$ cat config.mk
export PLATFORM = asap7
export DESIGN_NAME = cpu_seq
export DESIGN_NICKNAME = d
export VERILOG_FILES = /design/src/rtl/cpu_seq.sv
export SDC_FILE = /design/constraint.sdc
export NUM_CORES = 1
export LEC_CHECK = 0
export CAP_MARGIN = 20
export CORE_ASPECT_RATIO = 2
export CORE_MARGIN = 1.5
export CORE_UTILIZATION = 60
export CORNER = BC
export DETAILED_ROUTE_END_ITERATION = 8
export DONT_BUFFER_PORTS = 1
export PLACE_DENSITY = 0.86
export SYNTH_ARGS = -nofsm -noshare
export SYNTH_HDL_FRONTEND = slang
export SYNTH_SLANG_ARGS = --single-unit
$ cat constraint.sdc
# times in ps, capacitances in fF
create_clock -name clk -period 320 [get_ports clk]
set_clock_uncertainty 20 [all_clocks]
set_input_delay 16 -clock clk [delete_from_list [all_inputs] [get_ports clk]]
set_output_delay 16 -clock clk [all_outputs]
set_load 3 [all_outputs]
$ cat src/rtl/cpu_seq.sv
// cpu_seq: variable-length fetch/decode/execute control sequencer with a RAM-ready
// handshake, halt/resume, wait timeout and end-of-instruction pulse. Optional: CPU_SEQ_ILLEGAL_TRAP_EN.
module cpu_seq #(
  parameter int MAX_CYCLES   = 12,
  parameter int CYCLE_W      = 4,
  parameter int WAIT_TIMEOUT = 15,
  parameter int STATE_W      = 8
) (
  input  logic               clk,
  input  logic               reset_cycle_n,
  input  logic [7:0]         instruction,
  input  logic               mem_ready,
  input  logic               resume,
  output logic [STATE_W-1:0] state,
  output logic [CYCLE_W-1:0] cycle,
  output logic [7:0]         opcode,
  output logic               instr_done,
  output logic               halted,
  output logic               fault
);

  typedef enum logic [4:0] {
    ST_NEXT       = 5'h00, ST_FETCH_PC   = 5'h01, ST_FETCH_INST = 5'h02,
    ST_HALT       = 5'h03, ST_JUMP       = 5'h04, ST_OUT        = 5'h05,
    ST_ALU_OUT    = 5'h06, ST_ALU_EXEC   = 5'h07, ST_MOV_STORE  = 5'h08,
    ST_MOV_FETCH  = 5'h09, ST_MOV_LOAD   = 5'h0A, ST_FETCH_SP   = 5'h0C,
    ST_PC_STORE   = 5'h0D, ST_TMP_JUMP   = 5'h0E, ST_RET        = 5'h0F,
    ST_INC_SP     = 5'h10, ST_SET_ADDR   = 5'h11, ST_IN         = 5'h12,
    ST_REG_STORE  = 5'h13, ST_SET_REG    = 5'h14, ST_LOAD_IMM   = 5'h15,
    ST_WAIT_RAM   = 5'h16, ST_FAULT      = 5'h17
  } state_e;

  typedef enum logic [7:0] {
    OP_NOP = 8'h00, OP_CALL = 8'h01, OP_RET = 8'h02, OP_OUT = 8'h03,
    OP_IN  = 8'h04, OP_HLT  = 8'h05, OP_CMP = 8'h06, OP_LDI = 8'h10,
    OP_JMP = 8'h18, OP_PUSH = 8'h20, OP_POP = 8'h28, OP_ALU = 8'h40,
    OP_MOV = 8'h80
  } op_e;

`ifdef CPU_SEQ_ILLEGAL_TRAP_EN
  localparam bit ILLEGAL_TRAP = 1'b1;
`else
  localparam bit ILLEGAL_TRAP = 1'b0;
`endif

  localparam int STALL_W = (WAIT_TIMEOUT < 1) ? 1 : $clog2(WAIT_TIMEOUT + 1);

  if (MAX_CYCLES < 10) begin : g_bad_max_cycles
    $error("cpu_seq: MAX_CYCLES must be at least 10");
  end
  if ((2 ** CYCLE_W) < MAX_CYCLES) begin : g_bad_cycle_w
    $error("cpu_seq: CYCLE_W too narrow for MAX_CYCLES");
  end
  if (STATE_W < 8) begin : g_bad_state_w
    $error("cpu_seq: STATE_W must be at least 8");
  end

  function automatic op_e decode(input logic [7:0] b);
    casez (b)
      8'b0000_0000: return OP_NOP;
      8'b0000_0001: return OP_CALL;
      8'b0000_0010: return OP_RET;
      8'b0000_0011: return OP_OUT;
      8'b0000_0100: return OP_IN;
      8'b0000_0101: return OP_HLT;
      8'b0000_0110: return OP_CMP;
      8'b0001_0???: return OP_LDI;
      8'b0001_1???: return OP_JMP;
      8'b0010_0???: return OP_PUSH;
      8'b0010_1???: return OP_POP;
      8'b01??_?000: return OP_ALU;
      8'b10??_????: return OP_MOV;
      default:      return OP_NOP;
    endcase
  endfunction

  function automatic logic is_legal(input logic [7:0] b);
    casez (b)
      8'b0000_0000, 8'b0000_0001, 8'b0000_0010, 8'b0000_0011,
      8'b0000_0100, 8'b0000_0101, 8'b0000_0110,
      8'b0001_????, 8'b0010_????, 8'b01??_?000, 8'b10??_????: return 1'b1;
      default: return 1'b0;
    endcase
  endfunction

  // Number of execute steps after c4; zero means c4 is already the last step.
  function automatic logic [2:0] seq_len(input op_e op);
    case (op)
      OP_CMP, OP_HLT:                         return 3'd1;
      OP_ALU, OP_JMP, OP_LDI, OP_PUSH:        return 3'd2;
      OP_MOV, OP_POP, OP_RET, OP_OUT, OP_IN:  return 3'd3;
      OP_CALL:                                return 3'd5;
      default:                                return 3'd0;
    endcase
  endfunction

  function automatic state_e seq_state(input op_e op, input logic [2:0] k);
    case (op)
      OP_CMP:  return ST_ALU_EXEC;
      OP_HLT:  return ST_HALT;
      OP_ALU:  return (k == 3'd0) ? ST_ALU_EXEC : ST_ALU_OUT;
      OP_JMP:  return (k == 3'd0) ? ST_FETCH_PC : ST_JUMP;
      OP_LDI:  return (k == 3'd0) ? ST_FETCH_PC : ST_LOAD_IMM;
      OP_PUSH: return (k == 3'd0) ? ST_FETCH_SP : ST_REG_STORE;
      OP_MOV:  return (k == 3'd0) ? ST_MOV_FETCH : (k == 3'd1) ? ST_MOV_LOAD : ST_MOV_STORE;
      OP_POP:  return (k == 3'd0) ? ST_INC_SP : (k == 3'd1) ? ST_FETCH_SP : ST_SET_REG;
      OP_RET:  return (k == 3'd0) ? ST_INC_SP : (k == 3'd1) ? ST_FETCH_SP : ST_RET;
      OP_OUT:  return (k == 3'd0) ? ST_FETCH_PC : (k == 3'd1) ? ST_SET_ADDR : ST_OUT;
      OP_IN:   return (k == 3'd0) ? ST_FETCH_PC : (k == 3'd1) ? ST_SET_ADDR : ST_IN;
      OP_CALL: begin
        case (k)
          3'd0:    return ST_FETCH_PC;
          3'd1:    return ST_SET_REG;
          3'd2:    return ST_FETCH_SP;
          3'd3:    return ST_PC_STORE;
          default: return ST_TMP_JUMP;
        endcase
      end
      default: return ST_FETCH_PC;
    endcase
  endfunction

  state_e             st;
  op_e                op_q;
  logic [7:0]         ir_q;
  logic [STALL_W-1:0] stall_q;
  logic [CYCLE_W-1:0] cycle_inc;
  logic [2:0]         exec_idx;
  state_e             exec_state;
  logic               exec_last;

  // Execute index of the step being entered on the next edge (meaningful from c4 on).
  assign cycle_inc  = cycle + CYCLE_W'(1);
  assign exec_idx   = 3'(cycle_inc - CYCLE_W'(5));
  assign exec_state = seq_state(op_q, exec_idx);
  assign exec_last  = ((exec_idx + 3'd1) == seq_len(op_q));

  assign state  = STATE_W'(st);
  assign opcode = op_q;

  // NOTE: all sequencer state uses non-blocking assignments so every register
  // updates from the values present before the edge, regardless of statement order.
  always_ff @(posedge clk or negedge reset_cycle_n) begin
    if (!reset_cycle_n) begin
      st         <= ST_FETCH_PC;
      cycle      <= '0;
      op_q       <= OP_NOP;
      ir_q       <= '0;
      stall_q    <= '0;
      instr_done <= 1'b0;
      halted     <= 1'b0;
      fault      <= 1'b0;
    end else if (st == ST_FAULT) begin
      instr_done <= 1'b0;
    end else if (st == ST_HALT) begin
      instr_done <= 1'b0;
      if (resume) begin
        st     <= ST_FETCH_PC;
        cycle  <= '0;
        halted <= 1'b0;
      end
    end else if (instr_done || (cycle >= CYCLE_W'(MAX_CYCLES - 1))) begin
      st         <= ST_FETCH_PC;
      cycle      <= '0;
      instr_done <= 1'b0;
    end else begin
      instr_done <= 1'b0;
      cycle      <= cycle_inc;
      case (cycle)
        CYCLE_W'(0): st <= ST_WAIT_RAM;
        CYCLE_W'(1): begin
          if (mem_ready) begin
            st      <= ST_FETCH_INST;
            stall_q <= '0;
          end else begin
            cycle <= cycle;
            if (WAIT_TIMEOUT != 0) begin
              stall_q <= stall_q + STALL_W'(1);
              if (stall_q == STALL_W'(WAIT_TIMEOUT - 1)) begin
                st    <= ST_FAULT;
                fault <= 1'b1;
              end
            end
          end
        end
        CYCLE_W'(2): begin
          st   <= ST_NEXT;
          ir_q <= instruction;
        end
        CYCLE_W'(3): begin
          st         <= ST_NEXT;
          op_q       <= decode(ir_q);
          instr_done <= (decode(ir_q) == OP_NOP) && (!ILLEGAL_TRAP || is_legal(ir_q));
        end
        default: begin
          if (ILLEGAL_TRAP && (cycle == CYCLE_W'(4)) && !is_legal(ir_q)) begin
            st    <= ST_FAULT;
            fault <= 1'b1;
          end else begin
            st         <= exec_state;
            instr_done <= exec_last;
            halted     <= (exec_state == ST_HALT);
          end
        end
      endcase
    end
  end

endmodule

# == After elaboration in Yosys (flattened, before gate mapping) ==
# Index checks and enable logic that the tools add are counted.
# word_totals
reg_bits,32
latchBits,0
mem_bits_rw,0
rom_bits,0
in_bits,12
out_inout_bits,23
mem_count,0
# op_classes
n_addsub,4
mul,0
n_div,0
n_lt_le_gt_ge,1
eq_ne,40
shifts,0
n_mux,42
bitwise,4
n_reduce_logical,17
# op_table
cell,n
$pmux W8 S12,1
$mux W5,13
$pmux W5 S12,1
$eq A8 B3 Y1 const B,6
$eq A8 B2 Y1 const B,4
$mux W8,4
$mux W4,6
$eq A5 B2 Y1 const B,4
$pmux W5 S4,1
$eq A8 B1 Y1 const B,2
$eq A8 B5 Y1 const B,2
$eq A8 B6 Y1 const B,2
$reduce_and A4 Y1,4
$pmux W5 S3,1
$pmux W3 S4,1
$eq A5 B3 Y1 const B,2
$add A4 B1 Y4 const B,2
$eq A4 B2 Y1 const B,2
$eq A8 B7 Y1 const B,1
$eq A8 B8 Y1 const B,1
$logic_not A8 Y1,1
$mux W1,8
$mux W2,4
$reduce_or A4 Y1,2
26 further kinds,33

# == Logic depth before layout (Yosys ltp) ==
# Gate-level depths: netlist of run 1.
# logic_depth
word_depth,11
depth_mapped,8
depth_no_buf,7

# == Least setup slack after synthesis of run 1 ==
# OpenSTA, ideal clock, no wires.
# synth_path
kind,register to register
startpoint,reg st[2]
endpoint,"reg op_q[7], in the netlist opcode[7]"
t_arrival_ps,213.1
path_slack_ps,72.2
stages_incl_launch_ff,9
period_less_slack_ps,247.8
cell_sequence,DFFASRHQNx1 > XOR2x2 > OR4x1 > AND2x2 > AND3x1 > BUFx2 > BUFx2 > OAI21x1 > OA21x2
# synth_via
elab_chain_len,3
# synth_lines
element,line_no,source
"start, declared",123,state_e st;
"start signal, assigned",200,st <= exec_state;
$eq A5 B2 Y1 / $eq A5 B5 Y1 (equally long branches),"155, 153",
$not A1 Y1 (no line),-,
$reduce_and A4 Y1 (no line) *,-,
"end signal, assigned",192,op_q <= decode(ir_q);
"end, declared",124,op_e op_q;
# Mark *: on every way between the ends. The rest lies on a longest branch, timed or not.
# A chain may end at the register's enable or synchronous reset.

# == Worst setup path after layout of run 1 ==
# layout_path
startpoint,reg cycle[2]
endpoint,reg ir_q[2]
# layout_via
elab_chain_len,4
# layout_lines
element,line_no,source
"start, declared",15,"output logic [CYCLE_W-1:0] cycle,"
"start signal, assigned",168,cycle <= cycle_inc;
"start signal, assigned",176,cycle <= cycle;
$ge A4 B4 Y1,162,end else if (instr_done || (cycle >= CYCLE_W'(MAX_CYCLES - 1))) begin
$logic_or A1 B1 Y1,162,
$not A1 Y1 (no line),-,
$reduce_and A4 Y1 (no line) *,-,
"end signal, assigned",188,ir_q <= instruction;
"end, declared",125,logic [7:0] ir_q;
# Marks and branches as above.

==> results of run 1 <==
==> per-stage QoR <==
step / total power, mW / utilization / cell area (um2) / setup slack (ps) / hold slack, ps
after global placement: 0.101 / 0.657 / 36.6 / 57.2 / -20.0
after CTS: 0.215 / 0.730 / 40.7 / 39.2 / 2.52
final: 0.216 / 0.730 / 40.7 / 32.9 / 3.05
after detailed placement: 0.101 / 0.657 / 36.6 / 56.5 / -20.2
after global routing: 0.222 / 0.730 / 40.7 / 26.6 / 1.57
after floorplan: 0.102 / - / 35.9 / 72.2 / -29.8
==> timing repair <==
item,in CTS,in global routing
endpoints found under the hold margin,51,0
resized for setup,0,0
hold buffers,45,0
==> critical path, delay by kind of cell (launching register included) <==
family / cells / cell delay [ps]
AOI/OAI and AO/OA: 3 / 61
buffers and inverters: 1 / 13
DFF: 1 / 73
and+or+nand+nor: 3 / 101
==> final cells by class <==
class                           count  area [um2]  share of cell area
Multi-Input combinational cell    179        18.8               0.463
Inverter                           37        1.66              0.0409
Sequential cell                    32        12.1               0.298
Clock buffer                        7       0.714              0.0176
Clock inverter                      1      0.0729             0.00179
Timing Repair Buffer               47        3.46              0.0850
Tap cell                           78        2.27              0.0559
Tie cell                           35        1.53              0.0376
==> registers in the layout, summed over array words and instances, names as in the netlist <==
signal / flops
halted: 1
stall_q: 4
st: 5
instr_done: 1
cycle: 4
opcode: 8
ir_q: 8
fault: 1
==> kinds of logic (layout without fill, tap and decap cells) <==
group                     after synthesis  count (layout)  synth area share
and+or+nand+nor                       100             100             0.284
DFF                                    32              32             0.353
buffers and inverters                  56              92            0.0979
other                                   2              35           0.00254
AOI/OAI and AO/OA                      71              71             0.225
xor gates and xnor gates                8               8            0.0377
==> path summary, 6_finish.rpt <==
check	slack, ps	depth (start not counted)	endpoint	start
setup / recovery	33	7	ir_q[2]	cycle[2]
hold / removal	3	6	st[0]	reset_cycle_n
setup reg to reg	33	7	ir_q[2]	cycle[2]
hold reg to reg	17	1	fault	fault
max in group asynchronous	222	6	instr_done	reset_cycle_n
min in group clk	6	5	ir_q[7]	instruction[7]
==> metal layers <==
| layer | up-vias | global-route usage |
|---|---|---|
| M1 | 1041 | - |
| M2 | 1463 | 0.122 |
| M3 | 160 | 0.227 |
| M4 | 31 | 0.0321 |
| M5 | 0 | 0.0319 |
| M6 | 0 | 0 |
| M7 | - | 0 |
==> cell usage in the layout (no fill, tap or decap), drive strengths merged <==
cell,synthesis,final
TIEHI,1,32
AOI21,5,5
NOR2,17,17
OR4,7,7
AO32,5,5
DFFASRHQN,32,32
OR3,8,8
OA33,1,1
NAND2,28,28
AND2,5,5
OA211,9,9
AND5,10,10
AO22,2,2
TIELO,1,3
AND4,12,12
OAI22,3,3
OAI21,4,4
OR2,3,3
AOI22,1,1
AO21,18,18
AO221,1,1
BUF,19,54
NOR3,1,1
AND3,6,6
AOI221,1,1
INV,37,38
OR5,2,2
NAND3,1,1
OA21,21,21
XOR2,4,4
XNOR2,4,4
==> where the power goes <==
part	switching (mW)	internal (mW)	leakage, nW
combinational	0.0103	0.00701	20.0
clock	0.0541	0.0506	0.571
sequential	0	0.0936	3.45
==> flow_summary.toml, run 1 <==
[drt]
postRouteAntennaNets = 0
drt-pass1-iter-count = 4
vias_per_cell = 6.48
routedWlPerCell_um = 1.92
drt-initial-drc-count = 47
drc = 0
wl_m4_um = 69
num_vias = 2695
wl_m2_um = 193
wl_m3_um = 500
highest_layer = "M5"
drt_wl_total_um = 797

[global_route]
grt_pass1_wl_um = 1280
track_usage = 0.0876
grt_max_degree = 32
grt_overflow = 0
grt_pass1_vias = 2705

[critical_path]
crit_chain = "OA21x2 -> OA21x2 -> NAND2x1 -> OR4x1 -> NAND2x1 -> OA21x2 -> BUFx2"
cp-end-kind = "flip-flop"
critical_path.max_fanout = 16
arrival_ps = 293
crit_path_frequent_cell = "OA21x2"
max_stage_delay_ps = 73
start_kind = "flip-flop"
cp_slowest_cell = "DFFASRHQNx1"
worstPathRequired_ps = 326
critPathKind = "reg -> reg"

[cts]
cts_buffers = 5
htreeDepth = 2
insertion_delay_ps = 38
cts-root-buf = "BUFx2"
clk_path_buf_depth = 2
clock_sinks = 32
postCtsSetupBuffers = 0
path_clk_slew_ps = 23
cts_tree = "done"

[pwr]
p_leak_nw = 24.0
ir_drop_uv = 3480
powerDensity_nw_per_um2 = 5300

[die]
dieHeight_um = 13.7
io_pins = 35
start_util = 0.617
die_w_um = 8.35
dieArea_um2 = 115
coreArea_um2 = 55.7
rows = 39

[timing]
worst_pin_slew_ps = 111
rsz0062_at_grt = "false"
fin_setup_tns_ps = 0
relSlewSlack = 0.653
fin_crit_ps = 287
setup_violations = 0
hold_viol = 0
period_share = 0.897
drv_slew = 0
max_freq_mhz = 3480

[layout]
fill_cells = 292
final_cells = 416
antenna_cells = 0
area_growth_pct = 18.2
drive_above_1_share = 0.328
finish.net_count = 349

[min_path]
hold_class = "in -> async"

[yosys]
synth_area_leaders = "DFFASRHQNx1 (35%), NAND2x1 (7.1%), OA21x2 (6.2%)"
synth_top_cell_area_share = 0.353
synth_cell_types = 40
synth_top_area_cell = "DFFASRHQNx1"
seq_area_frac_synth = 0.353
async_flop_share = 1.00
synth_warnings = 1
synth_ff_type = "DFFASRHQNx1"
synth_area_um2 = 34.4
syn_avg_cell_area_um2 = 0.128
synth.most_common_cell = "INVx1"
netlist_top_cells_count = "INVx1 (34), DFFASRHQNx1 (32), NAND2x1 (28)"
synth-seq-cells = 32
syn_inst = 269

[run]
cap_violations = 0

[place]
portBuffers = 0
post-dp-hpwl_um = 592
gp_congestion = 0.577
place_inst = 363

[run_status]
status = "completed"
Power figures use the tool's default switching activity.
==> run 2, diff against run 1 <==
--- a/constraint.sdc
+++ b/constraint.sdc
@@ -5,2 +5,2 @@
 set_output_delay 16 -clock clk [all_outputs]
-set_load 3 [all_outputs]
+set_load 1 [all_outputs]
==> run 2 against run 1 <==
  * Die area stayed put
  * Largest cell class unchanged
  * Cell count is 0.72% lower
  * Critical path type unchanged
  * Setup slack better by 9.6 ps
==> flow_summary.toml, run 2 (synthesis results as in run 1) <==
[critical_path]
crit_chain = "XOR2x2 -> OR4x1 -> NAND2x1 -> OR4x1 -> NAND2x1 -> OA21x2 -> BUFx2"
critical_path.max_fanout = 16
cp_slowest_cell = "OR4x1"
critPathKind = "reg -> reg"
arrival_ps = 283
start_kind = "flip-flop"
cp-end-kind = "flip-flop"
worstPathRequired_ps = 326
max_stage_delay_ps = 65
ff2ff_path_depth = 7

[cts]
postCtsSetupBuffers = 0
cts_buffers = 5
cts-root-buf = "BUFx2"
htreeDepth = 2
cts_tree = "done"
clk_path_buf_depth = 2
insertion_delay_ps = 39
path_clk_slew_ps = 21
clock_sinks = 32

[run]
cap_violations = 0

[die]
io_pins = 35
rows = 39
die_w_um = 8.35
start_util = 0.617
coreArea_um2 = 55.7
dieHeight_um = 13.7
dieArea_um2 = 115

[drt]
vias_per_cell = 6.56
num_vias = 2710
wl_m3_um = 468
postRouteAntennaNets = 0
drt-initial-drc-count = 94
routedWlPerCell_um = 1.89
wl_m2_um = 201
drt-pass1-iter-count = 4
drc = 0
highest_layer = "M5"
wl_m4_um = 74
drt_wl_total_um = 781

[place]
portBuffers = 0
place_ws_ps = 56.0
gp_congestion = 0.569
post-dp-hpwl_um = 583

[layout]
drive_above_1_share = 0.322
finish.net_count = 347
layout_common_cells = "BUFx2 (47), INVx1 (34), DFFASRHQNx1 (32), TIEHIx1 (32), NAND2x1 (28)"
utilization = 0.726
layout_commonest_cell = "BUFx2"
fill_cells = 297
area_growth_pct = 17.6
antenna_cells = 0

[global_route]
track_usage = 0.0855
grt_overflow = 0
grt_pass1_vias = 2614
grt_max_degree = 33
grt_pass1_wl_um = 1230

[timing]
worst_pin_slew_ps = 110
drv_slew = 0
timing.hold.ws_ps = 4.36
relSlewSlack = 0.656
max_freq_mhz = 3600
hold_viol = 0
fin_crit_ps = 278
setup_slack_ps = 42.4
setup_violations = 0
rsz0062_at_grt = "false"
fin_setup_tns_ps = 0
period_share = 0.867

[run_status]
status = "completed"

[min_path]
hold_class = "in -> async"

[pwr]
p_leak_nw = 24.0
powerDensity_nw_per_um2 = 5150
ir_drop_uv = 3240
-- run 2: final timing paths --
| check | start | endpoint | slack (ps) |
|---|---|---|---|
| setup / recovery | st[4] | ir_q[1] | 42 |
| hold / removal | reset_cycle_n | halted | 4 |
| setup reg to reg | st[4] | ir_q[1] | 42 |
| hold reg to reg | fault | fault | 17 |
| max in group asynchronous | reset_cycle_n | st[0] | 225 |
| min in group clk | instruction[7] | ir_q[7] | 6 |
-- run 2: metal layers --
metal  global-route usage  up-vias
M1                      -     1035
M2                  0.125     1472
M3                  0.209      175
M4                 0.0353       28
M5                 0.0378        0
M6                      0        0
M7                      0        -
-- run 2: critical path, delay by kind of cell (launching register included) --
kind | cells | cell delay, ps
buffers and inverters | 1 | 13
flip-flops | 1 | 59
XOR/XNOR | 1 | 32
AO/OA/AOI/OAI | 1 | 18
AND/OR/NAND/NOR | 4 | 117
-- run 2: power by group --
part	internal [mW]	switching, mW	total [mW]
Clock	0.0489	0.0501	0.0990
Sequential	0.0937	0	0.0937
Combinational	0.00640	0.00942	0.0158
-- run 2: cell type report --
cell class              count  area, um2  area share
clock buffers               7      0.714      0.0177
inverters                  37       1.66      0.0411
multi-input cells         179       18.8       0.465
flip-flops and latches     32       12.1       0.300
well taps                  78       2.27      0.0562
tie cells                  35       1.53      0.0378
repair buffers             45       3.32      0.0822
-- run 2: through the flow --
stage | power (mW) | instance area (um2) | cells
CTS | 0.209 | 40.5 | 413
detailed placement | 0.101 | 36.7 | 364
global route | 0.215 | 40.5 | 413
global placement | 0.101 | 36.7 | 364
finish | 0.209 | 40.5 | 413
floorplan | 0.102 | 35.9 | 302
-- run 2: repair_timing --
item,in CTS,in global routing
hold buffers,42,0
resized for setup,0,0
hold endpoints to repair,50,0
==> run 3, diff against run 2 <==
- CELL_PAD_IN_SITES_DETAIL_PLACEMENT: default -> 1
- CELL_PAD_IN_SITES_GLOBAL_PLACEMENT: default -> 1
- CORE_UTILIZATION: 60 -> 50
- PLACE_DENSITY: 0.86 -> 0.9
==> run 3 against run 2 <==
  * Flip-flop and latch count unchanged
  * Utilization is 12 points lower
  * Critical path depth did not move
  * Via count is 0.30% higher
  * Total power rose by 20%
  * Cell area grew 1.5%
  * Clock power is 41% higher
  * Setup slack got worse by 0.36 ps
  * Combinational power about the same
  * Critical endpoint is now ir_q[2]
==> flow_summary.toml, run 3 (synthesis results as in run 1) <==
[timing]
fin_crit_ps = 278
drv_slew = 0
period_share = 0.868
worst_pin_slew_ps = 110
hold_viol = 0
setup_violations = 0
max_freq_mhz = 3600
fin_setup_tns_ps = 0
relSlewSlack = 0.655
rsz0062_at_grt = "false"

[cts]
postCtsSetupBuffers = 0
insertion_delay_ps = 42
cts_buffers = 5
clk_path_buf_depth = 2
htreeDepth = 2
cts_resized = 0
cts_tree = "done"
clock_sinks = 32
cts-root-buf = "BUFx4"
path_clk_slew_ps = 17
hold_buffers = 42

[die]
dieArea_um2 = 131
start_util = 0.508
coreArea_um2 = 67.7
dieHeight_um = 14.7
io_pins = 35
die_w_um = 8.87
rows = 43

[drt]
routedWlPerCell_um = 2.06
num_vias = 2718
postRouteAntennaNets = 0
vias_per_cell = 6.44
drt_wl_total_um = 870
wl_m2_um = 222
drt-initial-drc-count = 68
wl_m4_um = 76
drc = 0
drt-pass1-iter-count = 2
wl_m3_um = 531

[run]
cap_violations = 0

[pwr]
powerDensity_nw_per_um2 = 6090
p_leak_nw = 24.4
ir_drop_uv = 4200

[critical_path]
critical_path.max_fanout = 16
cp-end-kind = "flip-flop"
critPathKind = "reg -> reg"
start_kind = "flip-flop"
worstPathRequired_ps = 328
arrival_ps = 286

[global_route]
grt_pass1_vias = 2783
track_usage = 0.0828
grt_max_degree = 33
grt_overflow = 0
grt_pass1_wl_um = 1350

[place]
portBuffers = 0
place_inst = 372
gp_congestion = 0.555
post-dp-hpwl_um = 642

[layout]
final_cells = 422
layout_commonest_cell = "BUFx2"
finish.net_count = 347
layout_common_cells = "BUFx2 (42), INVx1 (34), DFFASRHQNx1 (32), TIEHIx1 (32), NAND2x1 (28)"
antenna_cells = 0
area_growth_pct = 19.3
drive_above_1_share = 0.324

[run_status]
status = "completed"

[min_path]
hold_class = "in -> reg"
[run 3: cell count changes in the layout (fill, tap and decap cells not counted), sizes merged]
cell | before | now
INV | 37 | 38
[run 3: critical path: stages (launching register included)]
cell         delay [ps]
DFFASRHQNx1          57
XOR2x2               32
OR4x1                15
NAND2x1              14
OR4x1                66
NAND2x1              22
OA21x2               18
BUFx2                13
[run 3: per-stage QoR]
| step | total power, mW | instance area (um2) | worst slack (ps) | hold WS [ps] | utilization |
|---|---|---|---|---|---|
| 2_1_floorplan | 0.102 | 35.9 | 72.2 | -29.8 | - |
| 5_1_grt | 0.256 | 41.1 | 37.5 | 2.10 | 0.606 |
| 4_1_cts | 0.250 | 41.1 | 49.2 | 1.81 | 0.606 |
| 3_3_place_gp | 0.101 | 36.9 | 55.5 | -20.0 | 0.545 |
| 3_5_place_dp | 0.101 | 36.9 | 55.3 | -20.0 | 0.545 |
| 6_report | 0.250 | 41.1 | 42.1 | 3.44 | 0.606 |
[run 3: final cells by class]
type | instances | area, um2
fillers | 539 | 26.7
multi-input cells | 179 | 18.8
flip-flops and latches | 32 | 12.1
repair buffers | 45 | 3.32
well taps | 86 | 2.51
inverters | 37 | 1.66
tie cells | 35 | 1.53
clock buffers | 7 | 0.977
clock inverters | 1 | 0.102
[run 3: layer usage]
| metal | share of wire | GRT usage | up-vias |
|---|---|---|---|
| M3 | 0.61 | 0.217 | 146 |
| M6 | 0 | 0 | 0 |
| M7 | 0 | 0 | - |
| M1 | - | - | 1036 |
| M4 | 0.087 | 0.0348 | 33 |
| M5 | 0.046 | 0.0335 | 0 |
| M2 | 0.26 | 0.108 | 1503 |
[run 3: worst paths after layout]
| path | startpoint | to | slack (ps) | depth (start not counted) |
|---|---|---|---|---|
| max | st[4] | ir_q[2] | 42 | 7 |
| min | instruction[7] | ir_q[7] | 3 | 5 |
| max reg2reg | st[4] | ir_q[2] | 42 | 7 |
| min reg2reg | fault | fault | 17 | 1 |
| max in group asynchronous | reset_cycle_n | st[0] | 227 | 4 |
| min in group asynchronous | reset_cycle_n | halted | 5 | 4 |
[run 3: where the power goes]
group	total, mW	leakage, nW	switching (mW)	internal, mW
sequential	0.0941	3.45	0	0.0941
clock	0.140	0.919	0.0581	0.0818
combinational	0.0161	20.0	0.00969	0.00640
total	0.250	24.4	0.0678	0.182
